===== src/rtl/siso_frame_rx.sv =====
// Serial frame receiver for the SISO shift-register stream: start/data/parity/stop
// framing, error pulses, and a one-entry valid/ready output buffer.
module siso_frame_rx #(
  parameter int unsigned DATA_W     = 8,
  parameter int unsigned PARITY_EN  = 1,
  parameter int unsigned ODD_PARITY = 0
) (
  input  logic              clk,
  input  logic              reset,
  input  logic              serial_in,
  input  logic              bit_en,
  output logic [DATA_W-1:0] data_out,
  output logic              data_valid,
  input  logic              data_ready,
  output logic              busy,
  output logic              parity_err,
  output logic              frame_err,
  output logic              overrun
);

  localparam int unsigned CntW = $clog2(DATA_W + 1);
  localparam logic [CntW-1:0] LastBit = CntW'(DATA_W - 1);
  localparam logic ParityTarget = (ODD_PARITY != 0);
  localparam bit HasParity = (PARITY_EN != 0);

  typedef enum logic [1:0] {StIdle, StData, StParity, StStop} state_e;

  state_e            state_q;
  logic [CntW-1:0]   cnt_q;
  logic [DATA_W-1:0] shift_q;
  logic              par_q;
  logic [DATA_W-1:0] data_q;
  logic              valid_q;
  logic              parity_err_q;
  logic              frame_err_q;
  logic              overrun_q;
  logic              parity_bad;
  logic              buf_free;

  // Without a parity bit there is nothing to mismatch.
  assign parity_bad = HasParity && ((^{shift_q, par_q}) != ParityTarget);
  // A transfer in this cycle frees the slot for a word loading in the same cycle.
  assign buf_free   = !valid_q || data_ready;

  always_ff @(posedge clk or negedge reset) begin
    if (!reset) begin
      state_q      <= StIdle;
      cnt_q        <= '0;
      shift_q      <= '0;
      par_q        <= 1'b0;
      data_q       <= '0;
      valid_q      <= 1'b0;
      parity_err_q <= 1'b0;
      frame_err_q  <= 1'b0;
      overrun_q    <= 1'b0;
    end else begin
      parity_err_q <= 1'b0;
      frame_err_q  <= 1'b0;
      overrun_q    <= 1'b0;

      if (valid_q && data_ready) begin
        valid_q <= 1'b0;
      end

      if (bit_en) begin
        unique case (state_q)
          StIdle: begin
            if (serial_in) begin
              state_q <= StData;
              cnt_q   <= '0;
            end
          end
          StData: begin
            shift_q <= {shift_q[DATA_W-2:0], serial_in};
            cnt_q   <= cnt_q + 1'b1;
            if (cnt_q == LastBit) begin
              state_q <= HasParity ? StParity : StStop;
            end
          end
          StParity: begin
            par_q   <= serial_in;
            state_q <= StStop;
          end
          StStop: begin
            state_q <= StIdle;
            if (serial_in) begin
              frame_err_q <= 1'b1;
            end else if (parity_bad) begin
              parity_err_q <= 1'b1;
            end else if (buf_free) begin
              data_q  <= shift_q;
              valid_q <= 1'b1;
            end else begin
              overrun_q <= 1'b1;
            end
          end
          default: state_q <= StIdle;
        endcase
      end
    end
  end

  assign data_out   = data_q;
  assign data_valid = valid_q;
  assign busy       = (state_q != StIdle);
  assign parity_err = parity_err_q;
  assign frame_err  = frame_err_q;
  assign overrun    = overrun_q;

endmodule

===== config.mk =====
export PLATFORM = ihp-sg13g2
export DESIGN_NAME = siso_frame_rx
export DESIGN_NICKNAME = d
export VERILOG_FILES = /design/src/rtl/siso_frame_rx.sv
export SDC_FILE = /design/constraint.sdc
export NUM_CORES = 1
export LEC_CHECK = 0
export ABC_AREA = 1
export ABC_CLOCK_PERIOD_IN_PS = 1700
export BUFFER_PORTS_ARGS = -buffer_cell sg13g2_buf_2
export CAP_MARGIN = 20
export CORE_AREA = 18 18 88 91
export DETAILED_ROUTE_END_ITERATION = 16
export DIE_AREA = 0 0 106 109
export GPL_TIMING_DRIVEN = 0
export PLACE_DENSITY = 0.82
export SLEW_MARGIN = 15
export SYNTH_ARGS = -nofsm -noshare
export SYNTH_HDL_FRONTEND = slang
export SYNTH_SLANG_ARGS = --single-unit

===== constraint.sdc =====
create_clock -name clk -period 1.7 [get_ports clk]
set_input_delay 0.34 -clock clk [delete_from_list [all_inputs] [get_ports clk]]
set_output_delay 0.34 -clock clk [all_outputs]
set_load 0.02 [all_outputs]

## Word level (Yosys, flattened, before mapping)

Cells that the tools add are included.

| storage, ports and cells | value |
|---|---|
| flip-flop bits (word level) | 27 |
| bits of input ports | 5 |
| logic and storage cells | 53 |

| cells by class | value |
|---|---|
| $add $sub $neg | 1 |
| equal/unequal tests | 6 |
| mux-type cells | 23 |
| bitwise operators | 2 |
| reduce and logical (&&, ||, !) cells | 12 |

Operators by type and width:

| cell | number |
|---|---|
| 1-bit 2-to-1 mux | 18 |
| 9-bit parity | 1 |
| 2-bit case mux with 4 select lines | 1 |
| 4-bit case mux with 2 select lines | 1 |
| 3-bit AND reduction | 2 |
| 5-bit AND reduction | 1 |
| 4-bit by 1-bit adder with 4-bit output (second input constant) | 1 |
| 2-bit equality test (second input constant) | 2 |
| 4-bit by 3-bit equality test with 1-bit output (second input constant) | 1 |
| 2-bit 2-to-1 mux | 2 |
| 4-bit 2-to-1 mux | 1 |
| 2-bit inequality test (second input constant) | 2 |
| 2-bit AND reduction | 2 |
| 2-bit nonzero test | 2 |
| 2-bit by 1-bit equality test with 1-bit output (second input constant) | 1 |
| 2-bit zero test | 1 |
| 1-bit inverter | 2 |
| 1-bit logical AND | 1 |
| 1-bit zero test | 1 |
| 1-bit logical OR | 1 |

## Depth between registers and ports, before layout

Gate-level depths: netlist (run 1).

| depth | value |
|---|---|
| word-level depth | 7 |
| mapped depth | 12 |
| mapped depth without buffers | 11 |

## Worst setup path before layout (run 1)

OpenSTA, ideal clock, no wires.

| timing path | value |
|---|---|
| path kind | input-to-reg |
| start | in bit_en |
| end | reg data_q[0], in the netlist data_out[0] |
| library setup time | 120 ps |
| arrival | 864 ps |
| slack | 716 ps |
| cell stages on the path | 5 |
| path buffers | 1 |
| cell sequence | inv_1 -> nor4_2 -> buf_1 -> nand4_1 -> nand2_2 |

| between the ends | value |
|---|---|
| cells in the longest elaborated chain, start to end | 1 |

Ends and longest elaborated chain:

| element | RTL line | text |
|---|---|---|
| start, declared | 11 | `input logic bit_en,` |
| 5-bit AND reduction (no source line) | -- |  |
| end signal, assigned | 91 | `data_q <= shift_q;` |
| end, declared | 32 | `logic [DATA_W-1:0] data_q;` |

No other way between the ends.
A chain may end at the register's enable or synchronous reset.

## Final worst setup path (run 1)

| timing path | value |
|---|---|
| start | reg shift_q[1] |
| end | reg data_q[5], in the netlist data_out[5] |

| between the ends | value |
|---|---|
| cells in the longest elaborated chain, start to end | 3 |

Ends and longest elaborated chain:

| element | RTL line | text |
|---|---|---|
| start, declared | 30 | `logic [DATA_W-1:0] shift_q;` |
| start signal, assigned | 74 | `shift_q <= {shift_q[DATA_W-2:0], serial_in};` |
| 9-bit parity | 41 | `assign parity_bad = HasParity && ((^{shift_q, par_q}) != ParityTarget);` |
| 1-bit inverter (no source line) | -- |  |
| 5-bit AND reduction (no source line) | -- |  |

No other way between the ends.

==> results of run 1 <==
## area by class of cell
type / instances / area [µm²]
plain buffers: 5 / 61.69
clock buffers: 5 / 72.58
clock inverters: 1 / 5.443
fillers: 316 / 2341
inverters: 19 / 108.9
multi-input cells: 85 / 867.3
flip-flops and latches: 27 / 1323
repair buffers: 26 / 219.5
## per-stage QoR
step / cell area, µm² / hold slack, ns
6_report: 2658 / 0.2891
2_1_floorplan: 2361 / 0.2713
4_1_cts: 2658 / 0.2917
5_1_grt: 2658 / 0.2924
3_5_place_dp: 2580 / 0.2790
3_3_place_gp: 2515 / 0.2757
## logic make-up after synthesis
family	after synthesis	share of synthesized area
xor gates and xnor gates	6	0.03690
AOI/OAI and AO/OA	15	0.06224
DFF	27	0.5603
buffers and inverters	24	0.07225
and+or+nand+nor	61	0.2452
muxes	3	0.02306
## final timing paths
check                           slack (ns)        start  cells past startpoint     endpoint
worst min-delay path                  0.29  data_out[7]                      2  data_out[7]
worst min register to register        0.29  data_out[7]                      2  data_out[7]
worst max register to register        0.44   shift_q[1]                      8  data_out[5]
worst max-delay path                  0.44   shift_q[1]                      8  data_out[5]
min in group asynchronous             0.60        reset                      3     cnt_q[3]
max in group asynchronous             0.99        reset                      3     cnt_q[0]
## report_power, final
part	switching (mW)	internal (mW)
clock	0.127	0.111
combinational	0.502	0.431
sequential	0.129	1.20
## sequential cells by signal, indices dropped and copies added, names as in the netlist
signal / flops
cnt_q: 4
data_out: 8
data_valid: 1
frame_err: 1
overrun: 1
par_q: 1
parity_err: 1
shift_q: 8
state_q: 2
## synthesized netlist by cell type (2+ instances only)
cell       n
o21ai_1    8
inv_2      3
nor3_1     2
nand2_1   15
buf_1      2
mux2_1     3
xor2_1     2
a21oi_1    4
dfrbpq_1  27
nand3_1    5
inv_1     16
xnor2_1    4
nand4_1    8
nand2_2   17
nor2_1     8
## critical path, cell delays in order (launching register included)
cell	delay [ns]
dfrbpq_1	0.24
xnor2_1	0.13
xor2_1	0.17
nand3_1	0.12
nand2_2	0.06
buf_8	0.07
buf_1	0.14
nand4_1	0.14
nand2_2	0.06
## routing by layer
layer / global-route usage / routed length [µm] / vias to the layer above
Metal1: - / - / 531
Metal2: 0.1248 / 2065 / 424
Metal3: 0.07015 / 1481 / 30
Metal4: 0.002846 / 166 / 0
Metal5: 0 / 0 / -
==> out/metrics.csv, run 1 <==
stage,metric,value,unit
outcome,outcome,finished clean,
run,max-cap viol count,0,
final_layout,most frequent cells in the layout,"27 x dfrbpq_1, 18 x buf_2, 17 x inv_1, 17 x nand2_2, 15 x nand2_1",
floorplan,Die H,109,µm
final_layout,fin nets,174,
sta,endpoints failing hold,0,
floorplan,die area,11550,µm²
clock_tree,clock tree root buffer cell,buf_4,
placed_design,DP Worst Slack,0.4133,ns
clock_tree,hold bufs inserted after CTS,0,
grt,largest net degree at the start of global routing,9,
critical_path,crit path kind,reg -> reg,
placed_design,placed cell count,162,
logic_synthesis,post-synthesis instance area,2361,µm²
final_layout,Antenna Cells,0,
pwr,Pwr Total,2.500,mW
floorplan,die width,106,µm
grt,first-pass GRT wire length,6.062,mm
floorplan,IO Count,18,
sta,RSZ-0062 raised after global routing,false,
grt,GR Overflow Total,0,
detailed_routing,routed wire length,3.713,mm
logic_synthesis,Yosys warnings,1,
logic_synthesis,most area-consuming cells after synthesis,"dfrbpq_1 56%, nand2_2 7.8%, nand2_1 4.6%",
sta,Final Max Tran Viols,0,
logic_synthesis,top_reg_cell synth,dfrbpq_1,
detailed_routing,Pre-Repair DR Iteration Count,4,
clock_tree,CTS tree,done,
sta,Final setup violation count,0,
placed_design,Placer Congestion,0.4781,
logic_synthesis,post-synthesis cell type count,27,
detailed_routing,vias post-DR,985,
sta,worst slew pin tran,0.2428,ns
clock_tree,post-CTS sizing,0,
clock_tree,clk buf depth,2,
sta,post-layout min period,1.261,ns
pwr,Worst VDD drop,0.007602,V
logic_synthesis,Post-Syn Nets,141,
critical_path,Worst EP arrival,1.33,ns
placed_design,I/O Buffers,17,
grt,antenna violations before repair,0,
pwr,leakage,153.9,nW
logic_synthesis,Post-Syn Instances,136,
pwr,cell area power density,940.4,nW/µm²
sta,pins over their fanout limit,0,
final_layout,P&R area growth vs syn,12.61,%
detailed_routing,DR vias/cell,5.863,
critical_path,Setup crit end kind,register,
clock_tree,CTS Buf Count,5,
critical_path,Critical Path RT,1.77,ns
clock_tree,clock sinks,27,
logic_synthesis,Post-Syn Area per Cell,17.36,µm²
placed_design,Detailed Place HPWL,2.998,mm
logic_synthesis,sequential share of the synthesized area,0.5603,
logic_synthesis,post-synth top area share,0.5603,
logic_synthesis,"FF+latch count, synth",27,
logic_synthesis,cell taking the most area after synthesis,dfrbpq_1,
final_layout,share of layout cells above drive strength 1,0.2857,
floorplan,Initial Utilization,0.4722,
sta,final setup margin,0.4391,ns
sta,clk_skew,0.003749,ns
sta,Worst slew margin,0.9032,
sta,Max Clk Rate,793.1,MHz
final_layout,Final Non-Filler Cells,168,
clock_tree,"Clk pin slew, worst setup/hold paths",0.05,ns
clock_tree,post-CTS setup buffer count,0,
grt,gr usage total,0.04797,
sta,final setup TNS,0,ns
floorplan,Core ar.,4999,µm²
final_layout,Util after Layout,0.5318,
floorplan,row cnt,19,
final_layout,"most common cell after layout, fill and taps aside",dfrbpq_1,
clock_tree,clock latency on the worst-skew pair,0.19,ns
critical_path,Critical Path Start Type,register,
hold_path,worst min path class,reg -> reg,
clock_tree,number of H-tree levels,2,
floorplan,Tapcells,0,
detailed_routing,post-DR wirelength/cell,22.10,µm
sta,final worst-path cycle share,0.7417,
detailed_routing,First DRT Iteration DRCs,62,
critical_path,CP Max Fanout,8,
detailed_routing,drt drc,0,
grt,vias in the first global route,959,
detailed_routing,ANT nets after route,0,
(Power assumes the default switching activity.)
==> run 2, diff against run 1 <==
==> config.mk (replaced) <==
export PLATFORM = ihp-sg13g2
export DESIGN_NAME = siso_frame_rx
export DESIGN_NICKNAME = d
export VERILOG_FILES = /design/src/rtl/siso_frame_rx.sv
export SDC_FILE = /design/constraint.sdc
export NUM_CORES = 1
export LEC_CHECK = 0
export ABC_AREA = 0
export ABC_CLOCK_PERIOD_IN_PS = 1200
export BUFFER_PORTS_ARGS = -buffer_cell sg13g2_buf_2
export CAP_MARGIN = 20
export CORE_AREA = 18 18 85 88
export DETAILED_ROUTE_END_ITERATION = 16
export DIE_AREA = 0 0 103 106
export GPL_TIMING_DRIVEN = 0
export PLACE_DENSITY = 0.83
export SLEW_MARGIN = 15
export SYNTH_ARGS = -nofsm -noshare
export SYNTH_HDL_FRONTEND = slang
export SYNTH_SLANG_ARGS = --single-unit
==> constraint.sdc (replaced) <==
create_clock -name clk -period 1.2 [get_ports clk]
set_input_delay 0.24 -clock clk [delete_from_list [all_inputs] [get_ports clk]]
set_output_delay 0.24 -clock clk [all_outputs]
set_load 0.02 [all_outputs]
==> out/metrics.csv, run 2 <==
stage,metric,value,unit,change
outcome,outcome,finished clean,,
sta,worst slew pin tran,0.2784,ns,+0.03560 ns
placed_design,DP Worst Slack,-0.03074,ns,-0.4440 ns
critical_path,worst stage delay on the critical path,0.22,ns,-0.02 ns
critical_path,CP Max Fanout,8,,unchanged
grt,vias in the first global route,789,,-18%
grt,largest net degree at the start of global routing,9,,unchanged
final_layout,share of layout cells above drive strength 1,0.2540,,-0.03175
final_layout,P&R area growth vs syn,12.31,%,
sta,RSZ-0062 raised after global routing,true,,
logic_synthesis,Yosys warnings,1,,unchanged
logic_synthesis,cell taking the most area after synthesis,dfrbpq_1,,
final_layout,footprint of the multi-input gates,791.1,µm²,-8.8%
final_layout,Antenna Cells,0,,unchanged
critical_path,Critical Path Start Type,register,,
placed_design,placed cell count,118,,-27%
floorplan,Core ar.,4540,µm²,-9.2%
hold_path,Worst Hold Launch,data_ready,,
sta,final worst-path cycle share,0.9770,,+0.2353
logic_synthesis,top_reg_cell synth,dfrbpq_1,,
floorplan,die area,10920,µm²,-5.5%
logic_synthesis,Post-Syn Nets,101,,-28%
pwr,Pwr Total,3.224,mW,+29%
pwr,cell area power density,1325,nW/µm²,+41%
clock_tree,clock sinks,27,,unchanged
detailed_routing,ANT nets after route,0,,unchanged
grt,first-pass GRT wire length,5.011,mm,-17%
critical_path,worst path bufs/invs,1,,-1
floorplan,Tapcells,0,,unchanged
sta,endpoints failing hold,0,,unchanged
hold_path,worst min path class,in -> reg,,
logic_synthesis,synth cell count leaders,"27 x dfrbpq_1, 16 x mux2_1, 9 x xnor2_1",,
logic_synthesis,sequential share of the synthesized area,0.6106,,+0.05023
final_layout,most frequent cells in the layout,"23 x buf_2, 22 x dfrbpq_1, 16 x mux2_1",,
logic_synthesis,post-synth top area share,0.6106,,+0.05023
detailed_routing,drt drc,0,,unchanged
detailed_routing,First DRT Iteration DRCs,51,,-18%
critical_path,crit path kind,reg -> reg,,
final_layout,Final Non-Filler Cells,126,,-25%
pwr,Worst VDD drop,0.01010,V,+33%
final_layout,"most common cell after layout, fill and taps aside",buf_2,,
logic_synthesis,post-synthesis instance area,2166,µm²,-8.2%
grt,GR Overflow Total,0,,unchanged
logic_synthesis,Post-Syn Instances,96,,-29%
floorplan,Initial Utilization,0.4772,,+0.004986
placed_design,Detailed Place HPWL,2.317,mm,-23%
detailed_routing,Pre-Repair DR Iteration Count,4,,unchanged
sta,Max Clk Rate,853.0,MHz,+7.5%
sta,Final setup violation count,0,,unchanged
clock_tree,CTS Buf Count,5,,unchanged
critical_path,Worst EP arrival,1.25,ns,-0.08 ns
logic_synthesis,Post-Syn Area per Cell,22.57,µm²,+30%
floorplan,die width,103,µm,-2.8%
critical_path,critical path's slowest cell,dfrbpq_2,,
detailed_routing,DR vias/cell,5.992,,+2.2%
detailed_routing,vias post-DR,755,,-23%
final_layout,fin nets,132,,-24%
logic_synthesis,most frequent cell after synthesis,dfrbpq_1,,
clock_tree,clk buf depth,2,,unchanged
critical_path,crit-path cells,xnor2_1 -> xnor2_1 -> xnor2_1 -> mux2_2 -> buf_8 -> mux2_1,,
critical_path,Top delay family on crit path,XOR/XNOR gates,,
final_layout,filler cell count,250,,-21%
critical_path,most frequent CP cell,xnor2_1,,
logic_synthesis,most area-consuming cells after synthesis,"dfrbpq_1 61%, mux2_1 13%, xnor2_1 6.0%",,
detailed_routing,post-DR wirelength/cell,24.10,µm,+9.1%
placed_design,Placer Congestion,0.4696,,-1.8%
final_layout,Reg area,1332,µm²,+0.69%
logic_synthesis,post-synthesis cell type count,19,,-30%
clock_tree,clock tree root buffer cell,buf_2,,
critical_path,crit path from,shift_q[4],,
clock_tree,clock latency on the worst-skew pair,0.20,ns,about the same
sta,Worst slew margin,0.8890,,-0.01420
critical_path,Critical Path RT,1.28,ns,-0.49 ns
sta,clk_skew,0.005128,ns,+0.001379 ns
run,max-cap viol count,0,,unchanged
critical_path,Setup crit end kind,register,,
placed_design,placement-stage cell area,2357,µm²,-8.6%
placed_design,I/O Buffers,17,,unchanged
sta,final setup margin,0.02765,ns,-0.4115 ns
critical_path,worst r2r src,shift_q[4],,
detailed_routing,routed wire length,3.037,mm,-18%
sta,pins over their fanout limit,0,,unchanged
sta,Final Max Tran Viols,0,,unchanged
floorplan,Die H,106,µm,-2.8%
final_layout,Finished Cell Area,2433,µm²,-8.5%
floorplan,row cnt,18,,-1
grt,antenna violations before repair,0,,unchanged
pwr,leakage,145.9,nW,-5.2%
grt,gr usage total,0.04291,,-0.005062
sta,Fin Hold WS,0.2394,ns,-0.04966 ns
logic_synthesis,"FF+latch count, synth",27,,unchanged
clock_tree,CTS tree,done,,
floorplan,IO Count,18,,unchanged
sta,post-layout min period,1.172,ns,-0.08851 ns
clock_tree,"Clk pin slew, worst setup/hold paths",0.07,ns,+0.02 ns
clock_tree,number of H-tree levels,2,,unchanged
## run 2: cell types whose count changed in the layout (fill, tap and decap cells not counted), sizes merged, moves of 3 or more
cell | previous run | this run
a21oi | 4 | 1
buf | 36 | 31
inv | 20 | 5
mux2 | 3 | 19
nand2 | 32 | 5
nand2b | 2 | 5
nand4 | 8 | 0
nor2 | 9 | 3
xnor2 | 4 | 9
## run 2: cells by family after synthesis
family | synth area share
AND/OR/NAND/NOR | 0.09381
XOR/XNOR | 0.06030
buffers and inverters | 0.02429
multiplexers | 0.1616
flip-flops | 0.6106
AO/OA/AOI/OAI | 0.04938
## run 2: cell type report
class	instances	share of cell area
buffer	2	0.01268
clock buffer	5	0.01864
clock inverter	1	0.002237
inverter	4	0.008949
multi-input combinational	63	0.3251
sequential	27	0.5474
timing repair buffer	24	0.08501
## run 2: repair_timing
| item | 4_1_cts | 5_1_grt |
|---|---|---|
| hold endpoints to repair | 0 | 0 |
| pin swaps | 3 | 3 |
| setup buffers | 1 | 1 |
| hold buffers | 0 | 0 |
| gates resized for setup | 1 | 5 |
| endpoints found under the setup margin | 8 | 17 |
## run 2: per-stage QoR
step	setup TNS (ns)	util
global placement	0	0.5112
finish	0	0.5360
global route	-0.3105	0.5360
detailed placement	-0.1148	0.5192
floorplan	0	-
CTS	0	0.5324
## run 2: final timing paths
check / end / slack (ns) / cells after the start
max: data_out[5] / 0.03 / 6
min: overrun / 0.24 / 3
max reg2reg: data_out[5] / 0.03 / 6
min reg2reg: data_out[4] / 0.33 / 1
max in group asynchronous: data_out[3] / 0.46 / 3
min in group asynchronous: state_q[1] / 0.36 / 2
## run 2: tightest hold or removal path: stages
cell and delay (ns):
buf_2 0.06, nand2b_1 0.08, nor3_1 0.04
## run 2: power breakdown
group          internal [mW]  switching [mW]
logic                  0.618           0.458
clock network         0.0865           0.170
registers               1.69           0.202
## run 2: per-layer routing
metal | wire length (µm) | GRT usage
Metal2 | 1720 | 0.1176
Metal3 | 1286 | 0.06264
Metal4 | 31 | 0
Metal5 | 0 | 0
==> run 3, diff against run 2 <==
--- a/config.mk
+++ b/config.mk
@@ -9,11 +9,11 @@
 export ABC_CLOCK_PERIOD_IN_PS = 1200
 export BUFFER_PORTS_ARGS = -buffer_cell sg13g2_buf_2
 export CAP_MARGIN = 20
-export CORE_AREA = 18 18 85 88
+export CORE_AREA = 18 18 82 85
 export DETAILED_ROUTE_END_ITERATION = 16
-export DIE_AREA = 0 0 103 106
+export DIE_AREA = 0 0 100 103
 export GPL_TIMING_DRIVEN = 0
-export PLACE_DENSITY = 0.83
+export PLACE_DENSITY = 0.89
 export SLEW_MARGIN = 15
 export SYNTH_ARGS = -nofsm -noshare
 export SYNTH_HDL_FRONTEND = slang
==> out/metrics.csv, run 3 (synthesis results as in run 2) <==
stage,metric,value,unit,change
final_layout,share of layout cells above drive strength 1,0.2576,,+0.003608
sta,endpoints failing hold,0,,unchanged
sta,Final Max Tran Viols,0,,unchanged
floorplan,Initial Utilization,0.5321,,+0.05487
hold_path,Worst Hold Launch,serial_in,,
detailed_routing,Pre-Repair DR Iteration Count,4,,unchanged
clock_tree,clk buf depth,2,,unchanged
critical_path,R2R depth,6,,unchanged
placed_design,Placer Congestion,0.4889,,+4.1%
final_layout,Antenna Cells,0,,unchanged
grt,first-pass GRT wire length,5.025,mm,+0.28%
final_layout,fin nets,138,,+4.5%
clock_tree,clock sinks,27,,unchanged
clock_tree,clock tree root buffer cell,buf_2,,
clock_tree,CTS tree,done,,
sta,final setup margin,0.07839,ns,+0.05075 ns
detailed_routing,WL Metal2,1.805,mm,+4.9%
final_layout,most frequent cells in the layout,"23 x buf_2, 21 x dfrbpq_1, 16 x mux2_1",,
floorplan,die width,100,µm,-2.9%
hold_path,worst min path class,in -> reg,,
critical_path,crit path kind,reg -> reg,,
detailed_routing,First DRT Iteration DRCs,47,,-7.8%
sta,clk_skew,0.003615,ns,-0.001513 ns
critical_path,Critical Path RT,1.28,ns,about the same
run,max-cap viol count,0,,unchanged
critical_path,CP Max Fanout,8,,unchanged
sta,post-layout min period,1.122,ns,-0.05075 ns
detailed_routing,DR vias/cell,5.682,,-5.2%
final_layout,P&R area growth vs syn,14.74,%,
placed_design,Detailed Place HPWL,2.279,mm,-1.6%
sta,worst slew pin tran,0.2838,ns,+0.005389 ns
detailed_routing,Metal3 WL post-DR,1.222,mm,-5.0%
outcome,outcome,finished clean,,
sta,final worst-path cycle share,0.9347,,-0.04229
critical_path,FF-to-FF End,data_out[6],,
pwr,cell area power density,1310,nW/µm²,-1.2%
clock_tree,number of H-tree levels,2,,unchanged
sta,Final setup violation count,0,,unchanged
detailed_routing,post-DR wirelength/cell,23.05,µm,-4.4%
floorplan,Die H,103,µm,-2.8%
sta,Max Clk Rate,891.6,MHz,+4.5%
grt,largest net degree at the start of global routing,9,,unchanged
sta,Worst slew margin,0.8868,,-0.002149
placed_design,DP Worst Slack,-0.03084,ns,-0.0001028 ns
critical_path,Setup crit end kind,register,,
critical_path,worst r2r src,shift_q[3],,
floorplan,die area,10300,µm²,-5.7%
floorplan,IO Count,18,,unchanged
grt,gr usage total,0.04484,,+0.001929
final_layout,footprint of the multi-input gates,798.3,µm²,+0.92%
sta,RSZ-0062 raised after global routing,false,,
final_layout,filler cell count,219,,-12%
sta,pins over their fanout limit,0,,unchanged
detailed_routing,routed wire length,3.042,mm,+0.16%
hold_path,Hold Path Cell Cnt,3,,unchanged
clock_tree,clock latency on the worst-skew pair,0.19,ns,about the same
floorplan,Core ar.,4072,µm²,-10%
floorplan,Tapcells,0,,unchanged
clock_tree,hold bufs inserted after CTS,0,,unchanged
critical_path,Critical Path Start Type,register,,
grt,GR Overflow Total,0,,unchanged
final_layout,"most common cell after layout, fill and taps aside",buf_2,,
grt,antenna violations before repair,0,,unchanged
critical_path,Worst EP arrival,1.20,ns,-0.05 ns
detailed_routing,ANT nets after route,0,,unchanged
detailed_routing,Metal4 routed WL,14,µm,-55%
detailed_routing,vias post-DR,750,,-0.66%
detailed_routing,drt drc,0,,unchanged
hold_path,hold endpoint,frame_err,,
clock_tree,"Clk pin slew, worst setup/hold paths",0.07,ns,about the same
pwr,leakage,111.5,nW,-24%
pwr,Worst VDD drop,0.01049,V,+3.9%
final_layout,Util after Layout,0.6105,,+0.07455
placed_design,I/O Buffers,17,,unchanged
final_layout,Reg area,1334,µm²,+0.14%
sta,final setup TNS,0,ns,unchanged
floorplan,row cnt,17,,-1
clock_tree,CTS Buf Count,5,,unchanged
grt,vias in the first global route,800,,+1.4%
critical_path,worst reg-to-reg setup slack,0.08,ns,+0.05 ns
==> run 3: cell count changes in the layout (fill, tap and decap cells not counted) <==
| cell | change |
|---|---|
| nor3_2 | +1 |
| nor3_1 | -1 |
| buf_1 | +6 |
| dfrbpq_1 | -1 |
| dfrbpq_2 | +1 |
==> run 3: layout make-up <==
cell class / instances / area share
clock buffer: 5 / 0.01825
inverter: 4 / 0.008759
clock inverter: 1 / 0.002190
timing repair buffer: 30 / 0.1007
sequential: 27 / 0.5365
buffer: 2 / 0.01241
multi-input combinational: 63 / 0.3212
==> run 3: metrics by stage <==
step	instance area [µm²]	instances	hold WS [ns]	total power, mW
CTS	2417	125	0.2384	3.212
global placement	2321	113	0.2974	2.863
global route	2486	132	0.2399	3.446
finish	2486	132	0.2495	3.255
detailed placement	2357	118	0.3087	2.926
floorplan	2166	96	0.2838	2.666
==> run 3: worst max path at each step <==
stage | from | end | slack, ns | cells past startpoint
final | shift_q[3] | data_out[6] | 0.08 | 6
after global routing | shift_q[7] | data_out[6] | 0.002 | 6
after CTS | shift_q[3] | data_out[0] | 0.008 | 6
after detailed placement | bit_en | shift_q[3] | -0.03 | 6
after global placement | bit_en | data_out[0] | 0.03 | 7
after floorplan | shift_q[3] | data_out[0] | 0.13 | 6
==> run 3: timing repair <==
item,4_1_cts,5_1_grt
setup buffers,1,7
setup endpoints to repair,9,11
gates resized for setup,1,7
pin swaps,1,3
==> run 3: critical path: stages (launching register included) <==
cell	delay (ns)
dfrbpq_2	0.22
xnor2_1	0.10
xnor2_1	0.12
xnor2_1	0.13
mux2_2	0.22
buf_8	0.09
mux2_1	0.13
==> run 3: metal layers <==
metal   global-route usage  vias to the layer above  part of all wire
Metal1                   -                      422                 -
Metal3             0.06556                        2              0.40
Metal2              0.1188                      326              0.59
Metal4                   0                        0            0.0046
Metal5                   0                        -                 0
==> run 3: power by group <==
part | total, mW | switching [mW] | internal, mW
sequential | 1.89 | 0.195 | 1.69
clock | 0.251 | 0.165 | 0.0864
combinational | 1.12 | 0.474 | 0.644
